===== src/rtl/softmax_exp_align.sv =====
// softmax_exp_align: orders two sign/exponent/mantissa operands by magnitude and
// right-shifts the smaller mantissa one bit per cycle onto the larger exponent.
module softmax_exp_align #(
   parameter int MAN_W = 8,
   parameter int EXP_W = 8
) (
   input  logic             clk,
   input  logic             rst,
   input  logic             in_valid,
   output logic             in_ready,
   input  logic             a_sign,
   input  logic             b_sign,
   input  logic [EXP_W-1:0] a_exp,
   input  logic [EXP_W-1:0] b_exp,
   input  logic [MAN_W-1:0] a_man,
   input  logic [MAN_W-1:0] b_man,
   output logic             out_valid,
   input  logic             out_ready,
   output logic [MAN_W-1:0] man_a,
   output logic [MAN_W-1:0] man_b,
   output logic [EXP_W-1:0] exp_out,
   output logic             condition,
   output logic             sign_out,
   output logic             zero_out
);
   typedef enum logic [1:0] {IDLE, CMP, SHIFT, HOLD} state_t;
   state_t state, state_n;
   logic             la_sign, lb_sign, a_big, big_sign, cond_n, flush, zero_n, enter_hold;
   logic [EXP_W-1:0] la_exp, lb_exp, big_exp, small_exp, d, cnt;
   logic [MAN_W-1:0] la_man, lb_man, big_man, small_man, sr, mb_n;
   // Latched operands stay stable for the whole operation, so the ordering
   // can be recomputed combinationally in every state.
   always_comb begin
      a_big      = (la_exp > lb_exp) || (la_exp == lb_exp && la_man >= lb_man);
      big_exp    = a_big ? la_exp : lb_exp;
      small_exp  = a_big ? lb_exp : la_exp;
      big_man    = a_big ? la_man : lb_man;
      small_man  = a_big ? lb_man : la_man;
      big_sign   = a_big ? la_sign : lb_sign;
      cond_n     = la_sign == lb_sign;
      d          = big_exp - small_exp;
      flush      = d >= EXP_W'(MAN_W);
      mb_n       = (state == CMP) ? (flush ? '0 : small_man) : sr >> 1;
      zero_n     = (!cond_n && big_man == mb_n) || (big_man == '0 && mb_n == '0);
      enter_hold = state_n == HOLD && state != HOLD;
   end
   always_comb begin
      state_n = state;
      unique case (state)
         IDLE:    state_n = in_valid ? CMP : IDLE;
         CMP:     state_n = (d == '0 || flush) ? HOLD : SHIFT;
         SHIFT:   state_n = (cnt == EXP_W'(1)) ? HOLD : SHIFT;
         HOLD:    state_n = out_ready ? IDLE : HOLD;
         default: state_n = IDLE;
      endcase
   end
   always_ff @(posedge clk) begin
      state <= rst ? IDLE : state_n;
   end
   always_ff @(posedge clk) begin
      if (rst) begin
         in_ready  <= 1'b0;
         out_valid <= 1'b0;
         man_a     <= '0;
         man_b     <= '0;
         exp_out   <= '0;
         condition <= 1'b0;
         sign_out  <= 1'b0;
         zero_out  <= 1'b0;
      end else begin
         in_ready  <= state_n == IDLE;
         out_valid <= state_n == HOLD;
         if (state == IDLE && in_valid) begin
            la_sign <= a_sign;
            lb_sign <= b_sign;
            la_exp  <= a_exp;
            lb_exp  <= b_exp;
            la_man  <= a_man;
            lb_man  <= b_man;
         end
         if (state == CMP) begin
            man_a     <= big_man;
            exp_out   <= big_exp;
            condition <= cond_n;
            sr        <= small_man;
            cnt       <= d;
         end
         if (state == SHIFT) begin
            sr  <= sr >> 1;
            cnt <= cnt - EXP_W'(1);
         end
         if (enter_hold) begin
            man_b    <= mb_n;
            zero_out <= zero_n;
            sign_out <= zero_n ? 1'b0 : big_sign;
         end
      end
   end
endmodule

===== config.mk =====
export PLATFORM = ihp-sg13g2
export DESIGN_NAME = softmax_exp_align
export DESIGN_NICKNAME = d
export VERILOG_FILES = /design/src/rtl/softmax_exp_align.sv
export SDC_FILE = /design/constraint.sdc
export NUM_CORES = 1
export LEC_CHECK = 0
export BUFFER_PORTS_ARGS = -buffer_cell sg13g2_buf_2
export CAP_MARGIN = 20
export CORE_MARGIN = 20
export CORE_UTILIZATION = 40
export DETAILED_ROUTE_END_ITERATION = 10
export GPL_TIMING_DRIVEN = 0
export PLACE_DENSITY_LB_ADDON = 0.08
export SLEW_MARGIN = 20
export SYNTH_ARGS = -nofsm -noshare
export SYNTH_HDL_FRONTEND = slang
export SYNTH_SLANG_ARGS = --single-unit

===== constraint.sdc =====
create_clock -name clk -period 2.1 [get_ports clk]
set_clock_uncertainty 0.15 [all_clocks]
set_input_delay 0 -clock clk [delete_from_list [all_inputs] [get_ports clk]]
set_output_delay 0 -clock clk [all_outputs]
set_load 0.005 [all_outputs]

; Word-level counts from Yosys, hierarchy flattened
; Cells that the tools add are included.
[word_totals]
register_bits = 81
input_bits = 38
[classes]
addsub = 2
order_cmp = 3
n_eq_ne = 9
mux = 17
n_bitwise = 1
reduce_logical = 17
[op_table]
columns = operator, n
row1 = $mux 8, 9
row2 = $logic_not 8->1, 3
row3 = $eq 8x8->1, 2
row4 = $eq 8x1->1 const B, 1
row5 = $ge 8x4->1 const B, 1
row6 = $ge 8x8->1, 1
row7 = $gt 8x8->1, 1
row8 = $pmux 2 s4, 1
row9 = $sub 8x1->8 const B, 1
row10 = $sub 8x8->8, 1
row11 = $mux 7, 1
row12 = $eq 2x2->1 const B, 3
row13 = $logic_and 1x1->1, 5
row14 = $mux 1, 5
row15 = $logic_not 2->1, 2
row16 = $reduce_and 2->1, 2
row17 = $logic_or 1x1->1, 3
row18 = $eq 2x1->1 const B, 1
row19 = $mux 2, 1
row20 = $ne 2x2->1 const B, 1
row21 = $reduce_bool 2->1, 1
row22 = $eq 1x1->1, 1
row23 = $logic_not 1->1, 1
row24 = $not 1->1, 1

; Logic depth before layout (Yosys ltp)
; Gate-level depths: netlist (run 1).
[logic_depth]
word_depth = 12
depth_mapped = 17
ltp_nobuf = 13

; Least setup slack after synthesis (run 1)
; OpenSTA, ideal clock, no wires.
[synth_timing]
kind = register to register
startpoint = register lb_exp[6]
endpoint = register sign_out
arrival_ns = 1.989
required_time_ns = 1.832
path_slack_ns = -0.157
stages_incl_launch_ff = 17
path_buffers = 3
synth_period_minus_slack_ns = 2.257
path_cell_list = dfrbpq_1 buf_8 xnor2_1 nand4_1 nor3_2 nor2b_2 a22oi_1 buf_4 nand2b_1 a22oi_1 and4_1 buf_4 nand4_1 nand3_1 and4_1 nand4_1 and4_1
[synth_via]
elab_chain_cells = 12
elab_cells_between_ends = 26
cone_classes = add/sub (1) / order compare (2) / eq/ne (3) / mux (10) / reduce/logical (10)
[synth_lines]
columns = item, line_no
row1 = from (decl), 29  ; logic [EXP_W-1:0] la_exp, lb_exp, big_exp, small_exp, d, cnt;
row2 = from (signal assigned), 77  ; lb_exp <= b_exp;
row3 = "parallel branches: the longest is 12 deep, another holds $gt 8x8->1", n/a
row4 = to (signal assigned), 95  ; sign_out <= zero_n ? 1'b0 : big_sign;
row5 = to (decl), 23  ; output logic sign_out,
; Several ways; the timed one is not identified.
; A chain may end at the register's enable or synchronous reset.

; Final worst setup path (run 1)
; Ends and elaborated chain as after synthesis.

==> results of run 1 <==
==> tightest hold or removal path, stage by stage <==
cell and delay [ns]:
dlygate4sd3_1 0.34, buf_2 0.07, mux2_1 0.08
==> stage by stage <==
step,setup TNS (ns),util
floorplan,-0.572,-
global placement,-10.32,0.468
detailed placement,-20.15,0.477
CTS,-4.59,0.577
global route,-9.79,0.594
finish,-6.14,0.594
==> cells in the mapped netlist <==
library cell,instances
dfrbpq_1,80
o21ai_1,61
nor2_1,58
mux2_1,53
nand2_1,51
buf_1,38
nor3_1,34
a21oi_1,27
nor2b_1,25
inv_1,23
nand2b_1,19
nand3_1,18
nand4_1,15
xnor2_1,15
a22oi_1,14
and2_1,13
a21o_1,10
or2_1,10
a221oi_1,8
buf_2,7
buf_8,6
and3_1,5
nand3b_1,5
nor4_1,5
buf_4,4
and4_1,3
xor2_1,3
nor2_2,1
nor2b_2,1
nor3_2,1
tiehi,1
==> final cells by class <==
class / instances / area, µm² / area share
Timing Repair Buffer: 218 / 2550 / 0.192
Sequential cell: 80 / 3930 / 0.295
Tie cell: 80 / 581 / 0.0436
Buffer: 43 / 475 / 0.0357
Inverter: 23 / 125 / 0.00940
Multi-Input combinational cell: 455 / 4900 / 0.368
Clock buffer: 17 / 749 / 0.0563
==> what timing repair did <==
action                                 in CTS  in global routing
pin swaps                                  38                 32
endpoints found under the hold margin      47                  0
setup buffers                              69                 20
hold buffers                               38                  0
resized for setup                          65                 60
setup endpoints to repair                  38                 38
cloned                                      0                  0
==> sequential cells by signal, indices dropped and copies added (netlist names), 2 cells and up <==
register / count
cnt: 8
exp_out: 8
la_exp: 8
la_man: 8
lb_exp: 8
lb_man: 8
man_a: 8
man_b: 8
sr: 7
state: 2
==> routing by layer <==
layer	part of all wire	track usage	wire length [µm]	vias up
Metal5	0	0	0	-
Metal4	0.055	0.00401	1330	0
Metal3	0.46	0.144	11000	197
Metal2	0.49	0.209	11700	2389
Metal1	-	-	-	2707
==> worst paths after layout <==
path | startpoint | end | slack [ns] | cells past startpoint
min reg2reg | man_b[1] | man_b[1] | 0.15 | 2
min | b_exp[1] | lb_exp[1] | 0.11 | 3
max | lb_exp[6] | sign_out | -0.43 | 17
max reg2reg | lb_exp[6] | sign_out | -0.43 | 17
==> cell families (layout without fill, tap and decap cells) <==
family,after synthesis,in the layout,synth area share
buf+inv,78,301,0.0714
other cells,1,80,0.000780
compound gates,120,120,0.128
flops,80,80,0.421
mux,53,53,0.103
xor+xnor,18,18,0.0281
simple gates,264,264,0.247
==> results.cfg, run 1 <==
[run_status]
status = finished with violations
failed_checks = fanout limit, setup timing

[route]
drt_first_iter_violations = 291
routed_wl_um = 24000
num_vias = 5293
wl_per_cell_um = 26.2
dr.pass1.iters = 4
antenna_left = 0
routed_via_density = 5.78
drc = 0

[sta]
setup_viol = 24
max_clock_freq_mhz = 396
hold_ws_ns = 0.105
finalCriticalPeriod_ns = 2.53
rsz0062_at_grt = yes
drv_fanout = 1
period_share = 1.20
timing.final.hold_violations = 0
worst_slack_ns = -0.426
slew_viol_final = 0
slew_headroom = 0.846
worst_pin_slew_ns = 0.385

[logic_synthesis]
ys_seq_elements = 80
synth-seq-area-share = 0.421
ys_types = 31
ys.warnings.count = 1
syn_area_per_cell_um2 = 15.2
ys_top_cells_by_area = dfrbpq_1 (42%), mux2_1 (10%), o21ai_1 (5.9%)
yosysTopAreaCell = dfrbpq_1
synth_area_mm2 = 0.00931
synthCells = 614
yosysTopAreaCellShare = 0.421

[finish]
final_common_cell = buf_1
fillCellCount = 1214
final_cells = 916
drive_above_1_share = 0.203
fin_area_mm2 = 0.0133
layout.nets = 956
syn_to_final_growth_pct = 43.1
final_cell_mix = buf_1 (105), buf_2 (83), tiehi (80), dfrbpq_1 (73), o21ai_1 (61)
n_antenna_cell = 0

[grt]
grt_usage = 0.0875
overflow = 0
grt_pass1_wl_um = 35900
grt_max_degree = 17
first_global_vias = 5316
antenna_found_initial = 0

[placement]
gp_congestion = 0.523
place_area_mm2 = 0.0107
place_inst = 789
portBuffers = 66
hpwl_um = 18000
place_ws_ns = -1.06

[worst_setup_path]
slowest_stage = and2_2
cp.arrival_ns = 2.56
start_kind = flip-flop
critPathBufInv = 5
critical_path_class = reg -> reg
path_max_fanout = 5
critical-path-max-stage-delay_ns = 0.20
required_ns = 2.13
end_kind = flip-flop
critPathTopFamily = simple AND/OR/NAND/NOR gates
path_cells = buf_8, xnor2_1, nand4_1, buf_2, nor3_2, nor2b_2, a22oi_1, buf_4, nand2b_1, a22oi_1, nand4_1, buf_4, o21ai_1, and2_2, buf_8, mux2_1, and4_1

[clock_tree]
cts_buffers = 17
clk_pin_slew_ns = 0.03
clkLatencyLatePin_ns = 0.30
cts_sinks = 80
cts_tree = done
htreeDepth = 4
cts_root_buffer = buf_8
clock_path_buffers = 2

[floorplanning]
num_rows = 39
die_h_um = 193
core_area_mm2 = 0.0224
initial_core_util = 0.415
dieArea_mm2 = 0.0371
taps = 0
io_pins = 67
die_w_um = 193

[job]
max-cap-violations = 0

[hold_path]
hold_path.class = in -> reg
Power of run 1 is left out: the tool's default activity adds up to more than one toggle a clock period on the data nets, which glitch-free logic cannot reach.
==> run 2: changes to the inputs <==
ABC_AREA = 1   (was default)
==> run 2 against run 1 <==
The flow still finishes with violations (fanout limit, setup timing). Register-to-register slack worse by 0.40 ns. Synthesized cell count down 5.9%. Critical path depth up 12. Fmax down 14%. Via count down 11%. Critical path type unchanged.
==> results.cfg, run 2 <==
[worst_setup_path]
end_kind = flip-flop
path_max_fanout = 8
critical_path_class = reg -> reg
start_kind = flip-flop
critPathTopFamily = simple AND/OR/NAND/NOR gates
slowest_stage = dfrbpq_2
cp.arrival_ns = 2.95
crit_top_cell = nand2_2
required_ns = 2.13
critical-path-max-stage-delay_ns = 0.20
critPathBufInv = 8

[logic_synthesis]
synthXorXnorAreaFrac = 0.0142
synth-simple-area-share = 0.228
ys.flop_type = dfrbpq_1
synth-seq-area-share = 0.479
ys_top_cells_by_area = dfrbpq_1 (48%), a21oi_1 (8.9%), o21ai_1 (7.8%)
yosys.cell_count.top_type = nand2_1
synthCells = 578
ys_seq_elements = 80
synth_area_mm2 = 0.00818
synth.top_cells.by_count = nand2_1 (81), a21oi_1 (80), dfrbpq_1 (80), o21ai_1 (70), inv_1 (62)
ys_types = 31
ys.warnings.count = 1
synth_comb_area_leader = simple AND/OR/NAND/NOR gates
syn_area_per_cell_um2 = 14.1
synth_compound_area_frac = 0.182
yosysTopAreaCellShare = 0.479
synthMuxAreaShare = 0.0178
yosysTopAreaCell = dfrbpq_1

[finish]
layout.nets = 920
fillCellCount = 1089
final_cells = 880
syn_to_final_growth_pct = 47.4
final_cell_mix = buf_1 (98), tiehi (80), buf_2 (79), dfrbpq_1 (72)
drive_above_1_share = 0.219
final_common_cell = buf_1
n_antenna_cell = 0

[floorplanning]
num_rows = 37
taps = 0
core_area_mm2 = 0.0199
initial_core_util = 0.410
io_pins = 67
die_w_um = 183
die_h_um = 183
dieArea_mm2 = 0.0335

[route]
routed_wl_um = 20400
num_vias = 4710
antenna_left = 0
drc = 0
drt_first_iter_violations = 248
wl_per_cell_um = 23.2
routed_via_density = 5.35
dr.pass1.iters = 4

[grt]
grt_usage = 0.0818
overflow = 0
grt_max_degree = 17
grt_pass1_wl_um = 31000
first_global_vias = 4688
antenna_found_initial = 0

[placement]
hpwl_um = 15100
place_inst = 748
gp_congestion = 0.509
portBuffers = 65

[clock_tree]
clock_path_buffers = 2
cts_buffers = 17
cts_sinks = 80
htreeDepth = 4
clk_pin_slew_ns = 0.03
clkLatencyLatePin_ns = 0.29
cts_tree = done
cts_root_buffer = buf_8

[job]
max-cap-violations = 0

[sta]
timing.final.hold_violations = 0
finalCriticalPeriod_ns = 2.93
rsz0062_at_grt = yes
slew_viol_final = 0
max_clock_freq_mhz = 342
setup_viol = 31
slew_headroom = 0.855
worst_slack_ns = -0.826
worst_pin_slew_ns = 0.362
period_share = 1.39
drv_fanout = 1

[run_status]
failed_checks = fanout limit, setup timing
status = finished with violations

[hold_path]
hold_path.class = in -> reg
==> run 2: per-layer routing <==
metal	GRT usage	routed length, µm	share of wire	vias up
Metal5	0	0	0	-
Metal4	0.00256	928	0.046	0
Metal3	0.124	8730	0.43	139
Metal2	0.211	10700	0.53	2079
Metal1	-	-	-	2492
==> run 2: final cells by class <==
type	instances	area [µm²]	share of cell area
clock buffers	17	749	0.0622
inverters	69	419	0.0348
tie cells	80	581	0.0482
multi-input cells	401	3720	0.309
repair buffers	208	2340	0.194
plain buffers	25	310	0.0257
flip-flops and latches	80	3930	0.326
==> run 2: final timing paths <==
| check | start | endpoint | slack, ns | depth (start not counted) |
|---|---|---|---|---|
| min | b_man[5] | lb_man[5] | 0.1 | 4 |
| max | la_exp[4] | zero_out | -0.83 | 29 |
| min reg2reg | man_b[4] | man_b[4] | 0.14 | 2 |
| max reg2reg | la_exp[4] | zero_out | -0.83 | 29 |
==> run 2: tightest hold or removal path: cells and delay by family <==
| kind | cells | cell delay [ns] |
|---|---|---|
| compound gates | 1 | 0.03 |
| buf+inv | 2 | 0.41 |
| simple gates | 1 | 0.03 |
==> run 2: what timing repair did <==
action,CTS,global route
hold endpoints to repair,41,0
setup buffers,64,36
endpoints found under the setup margin,34,33
pin swaps,19,31
resized for setup,49,56
hold buffers,37,0
==> run 2: stage by stage <==
step                setup WS [ns]  TNS [ns]   util  hold WS, ns  instance area, µm²
global route                -1.00    -16.11  0.604       0.0771               12100
finish                     -0.826    -11.49  0.604       0.0974               12100
detailed placement          -1.29    -18.31  0.478       0.0277                9530
floorplan                  -0.381     -3.48      -      -0.0359                8750
CTS                        -0.666     -8.50  0.583       0.0770               11600
global placement           -0.797     -8.99  0.469       0.0267                9340
==> run 2: kinds of logic (layout without fill, tap and decap cells) <==
| logic type | after synthesis | count (layout) |
|---|---|---|
| buffers and inverters | 96 | 319 |
| flip-flops | 80 | 80 |
| XOR/XNOR | 8 | 8 |
| AND/OR/NAND/NOR | 224 | 224 |
| AO/OA/AOI/OAI | 161 | 161 |
| other | 1 | 80 |
| multiplexers | 8 | 8 |
Power of run 2 is left out for the same reason.
==> run 3: changes to the inputs <==
CTS_BUF_LIST = sg13g2_buf_8   (was default)
==> run 3 against run 2 <==
The flow still finishes with violations (fanout limit, setup timing). First-iteration DRC count fell by 5.6%. Via count rose by 0.17%. Hold slack improved by 0.039 ns. Sequential cell count did not move. Count of clock-buffer cells in the layout did not move. Setup slack improved by 0.074 ns. Fmax rose by 2.6%. Non-clock buffer count fell by 10. Design area fell by 5.1%. Register-to-register slack improved by 0.07 ns. Cell count fell by 1.1%. Critical path type unchanged. Largest cell class unchanged. Highest routed layer is now Metal5.
==> results.cfg, run 3 (synthesized netlist as in run 2, its figures left out) <==
[run_status]
status = finished with violations
failed_checks = fanout limit, setup timing

[route]
dr.pass1.iters = 5
drt_first_iter_violations = 234
wl_per_cell_um = 22.9
routed_via_density = 5.42
antenna_left = 0
routed_wl_um = 20000
drc = 0
num_vias = 4718

[hold_path]
hold_path_end = man_b[4]
worstHoldPathCells = 2
min_from = man_b[4]
hold_path.class = reg -> reg

[finish]
final_common_cell = buf_1
n_antenna_cell = 0
final_cell_mix = buf_1 (96), tiehi (80), buf_2 (76), dfrbpq_1 (73), a21oi_1 (72)
fin_area_mm2 = 0.0114
layout.nets = 910
fillCellCount = 1144
drive_above_1_share = 0.215
syn_to_final_growth_pct = 39.8
layout.area.seq_mm2 = 0.00393
multi_input_area_mm2 = 0.00372

[sta]
timing.final.hold_violations = 0
drv_fanout = 1
period_share = 1.36
finalCriticalPeriod_ns = 2.85
worst_pin_slew_ns = 0.369
max_clock_freq_mhz = 351
setup_viol = 21
slew_headroom = 0.853
slew_viol_final = 0
worst_slack_ns = -0.752
rsz0062_at_grt = yes

[clock_tree]
clkLatencyLatePin_ns = 0.23
cts_tree = done
clk_pin_slew_ns = 0.03
cts_root_buffer = buf_8
clock_path_buffers = 2
cts_buffers = 17
htreeDepth = 4
cts_sinks = 80

[placement]
portBuffers = 65
place_ws_ns = -1.29
place_area_mm2 = 0.00953
hpwl_um = 15100
gp_congestion = 0.509

[worst_setup_path]
required_ns = 2.06
critical-path-max-stage-delay_ns = 0.21
path_max_fanout = 8
r2r-end = zero_out
rrSetupSlack_ns = -0.75
end_kind = flip-flop
crit_top_cell = nand2_2
reg2reg_from = lb_exp[3]
critical_path_class = reg -> reg
worst-r2r-cell-count = 32
critPathTopFamily = simple AND/OR/NAND/NOR gates
critPathBufInv = 5
startpoint = lb_exp[3]
cp.arrival_ns = 2.81
start_kind = flip-flop
slowest_stage = dfrbpq_2

[floorplanning]
core_area_mm2 = 0.0199
die_w_um = 183
die_h_um = 183
dieArea_mm2 = 0.0335
taps = 0
num_rows = 37
io_pins = 67
initial_core_util = 0.410

[grt]
overflow = 0
gr-usage-metal3 = 0.125
top_usage_layer = Metal2
grt_usage = 0.0806
use_metal4 = 0.00148
grt.metal2_usage = 0.206
antenna_found_initial = 0
grt_pass1_wl_um = 30600
first_global_vias = 4669
grt_max_degree = 17

[job]
max-cap-violations = 0
[run 3: area by class of cell]
class / count / area share
plain buffers: 24 / 0.0198
clock buffers: 17 / 0.0351
inverters: 69 / 0.0363
multi-input cells: 401 / 0.326
flip-flops and latches: 80 / 0.344
tie cells: 80 / 0.0508
repair buffers: 199 / 0.188
[run 3: per-stage QoR]
stage | utilization | setup TNS, ns | hold WS [ns] | instances
CTS | 0.565 | -8.52 | 0.139 | 863
detailed placement | 0.478 | -18.31 | 0.0277 | 748
floorplan | - | -3.48 | -0.0359 | 657
finish | 0.573 | -9.62 | 0.137 | 870
global placement | 0.469 | -8.99 | 0.0267 | 722
global route | 0.573 | -13.04 | 0.144 | 870
[run 3: metal layers]
metal	vias up	wire length, µm
Metal5	-	1
Metal2	2098	10200
Metal3	149	8670
Metal4	2	1080
Metal1	2469	-
[run 3: how the worst max path moves through the flow]
stage / end / slack, ns / cells past startpoint
global route: zero_out / -0.94 / 31
finish: zero_out / -0.75 / 32
detailed placement: man_b[4] / -1.29 / 29
CTS: zero_out / -0.67 / 32
global placement: zero_out / -0.80 / 27
floorplan: zero_out / -0.38 / 29
[run 3: timing repair]
item                                   CTS  global route
endpoints found under the hold margin   39             0
hold buffers                            37             0
setup buffers                           68            23
setup endpoints to repair               34            33
resized for setup                       50            40
pin swaps                               23            28
[run 3: worst min-delay path: stages, from the launching register on]
cell and delay (ns):
dfrbpq_1 0.18, inv_1 0.03, a21oi_1 0.05
Power of run 3 is left out for the same reason.
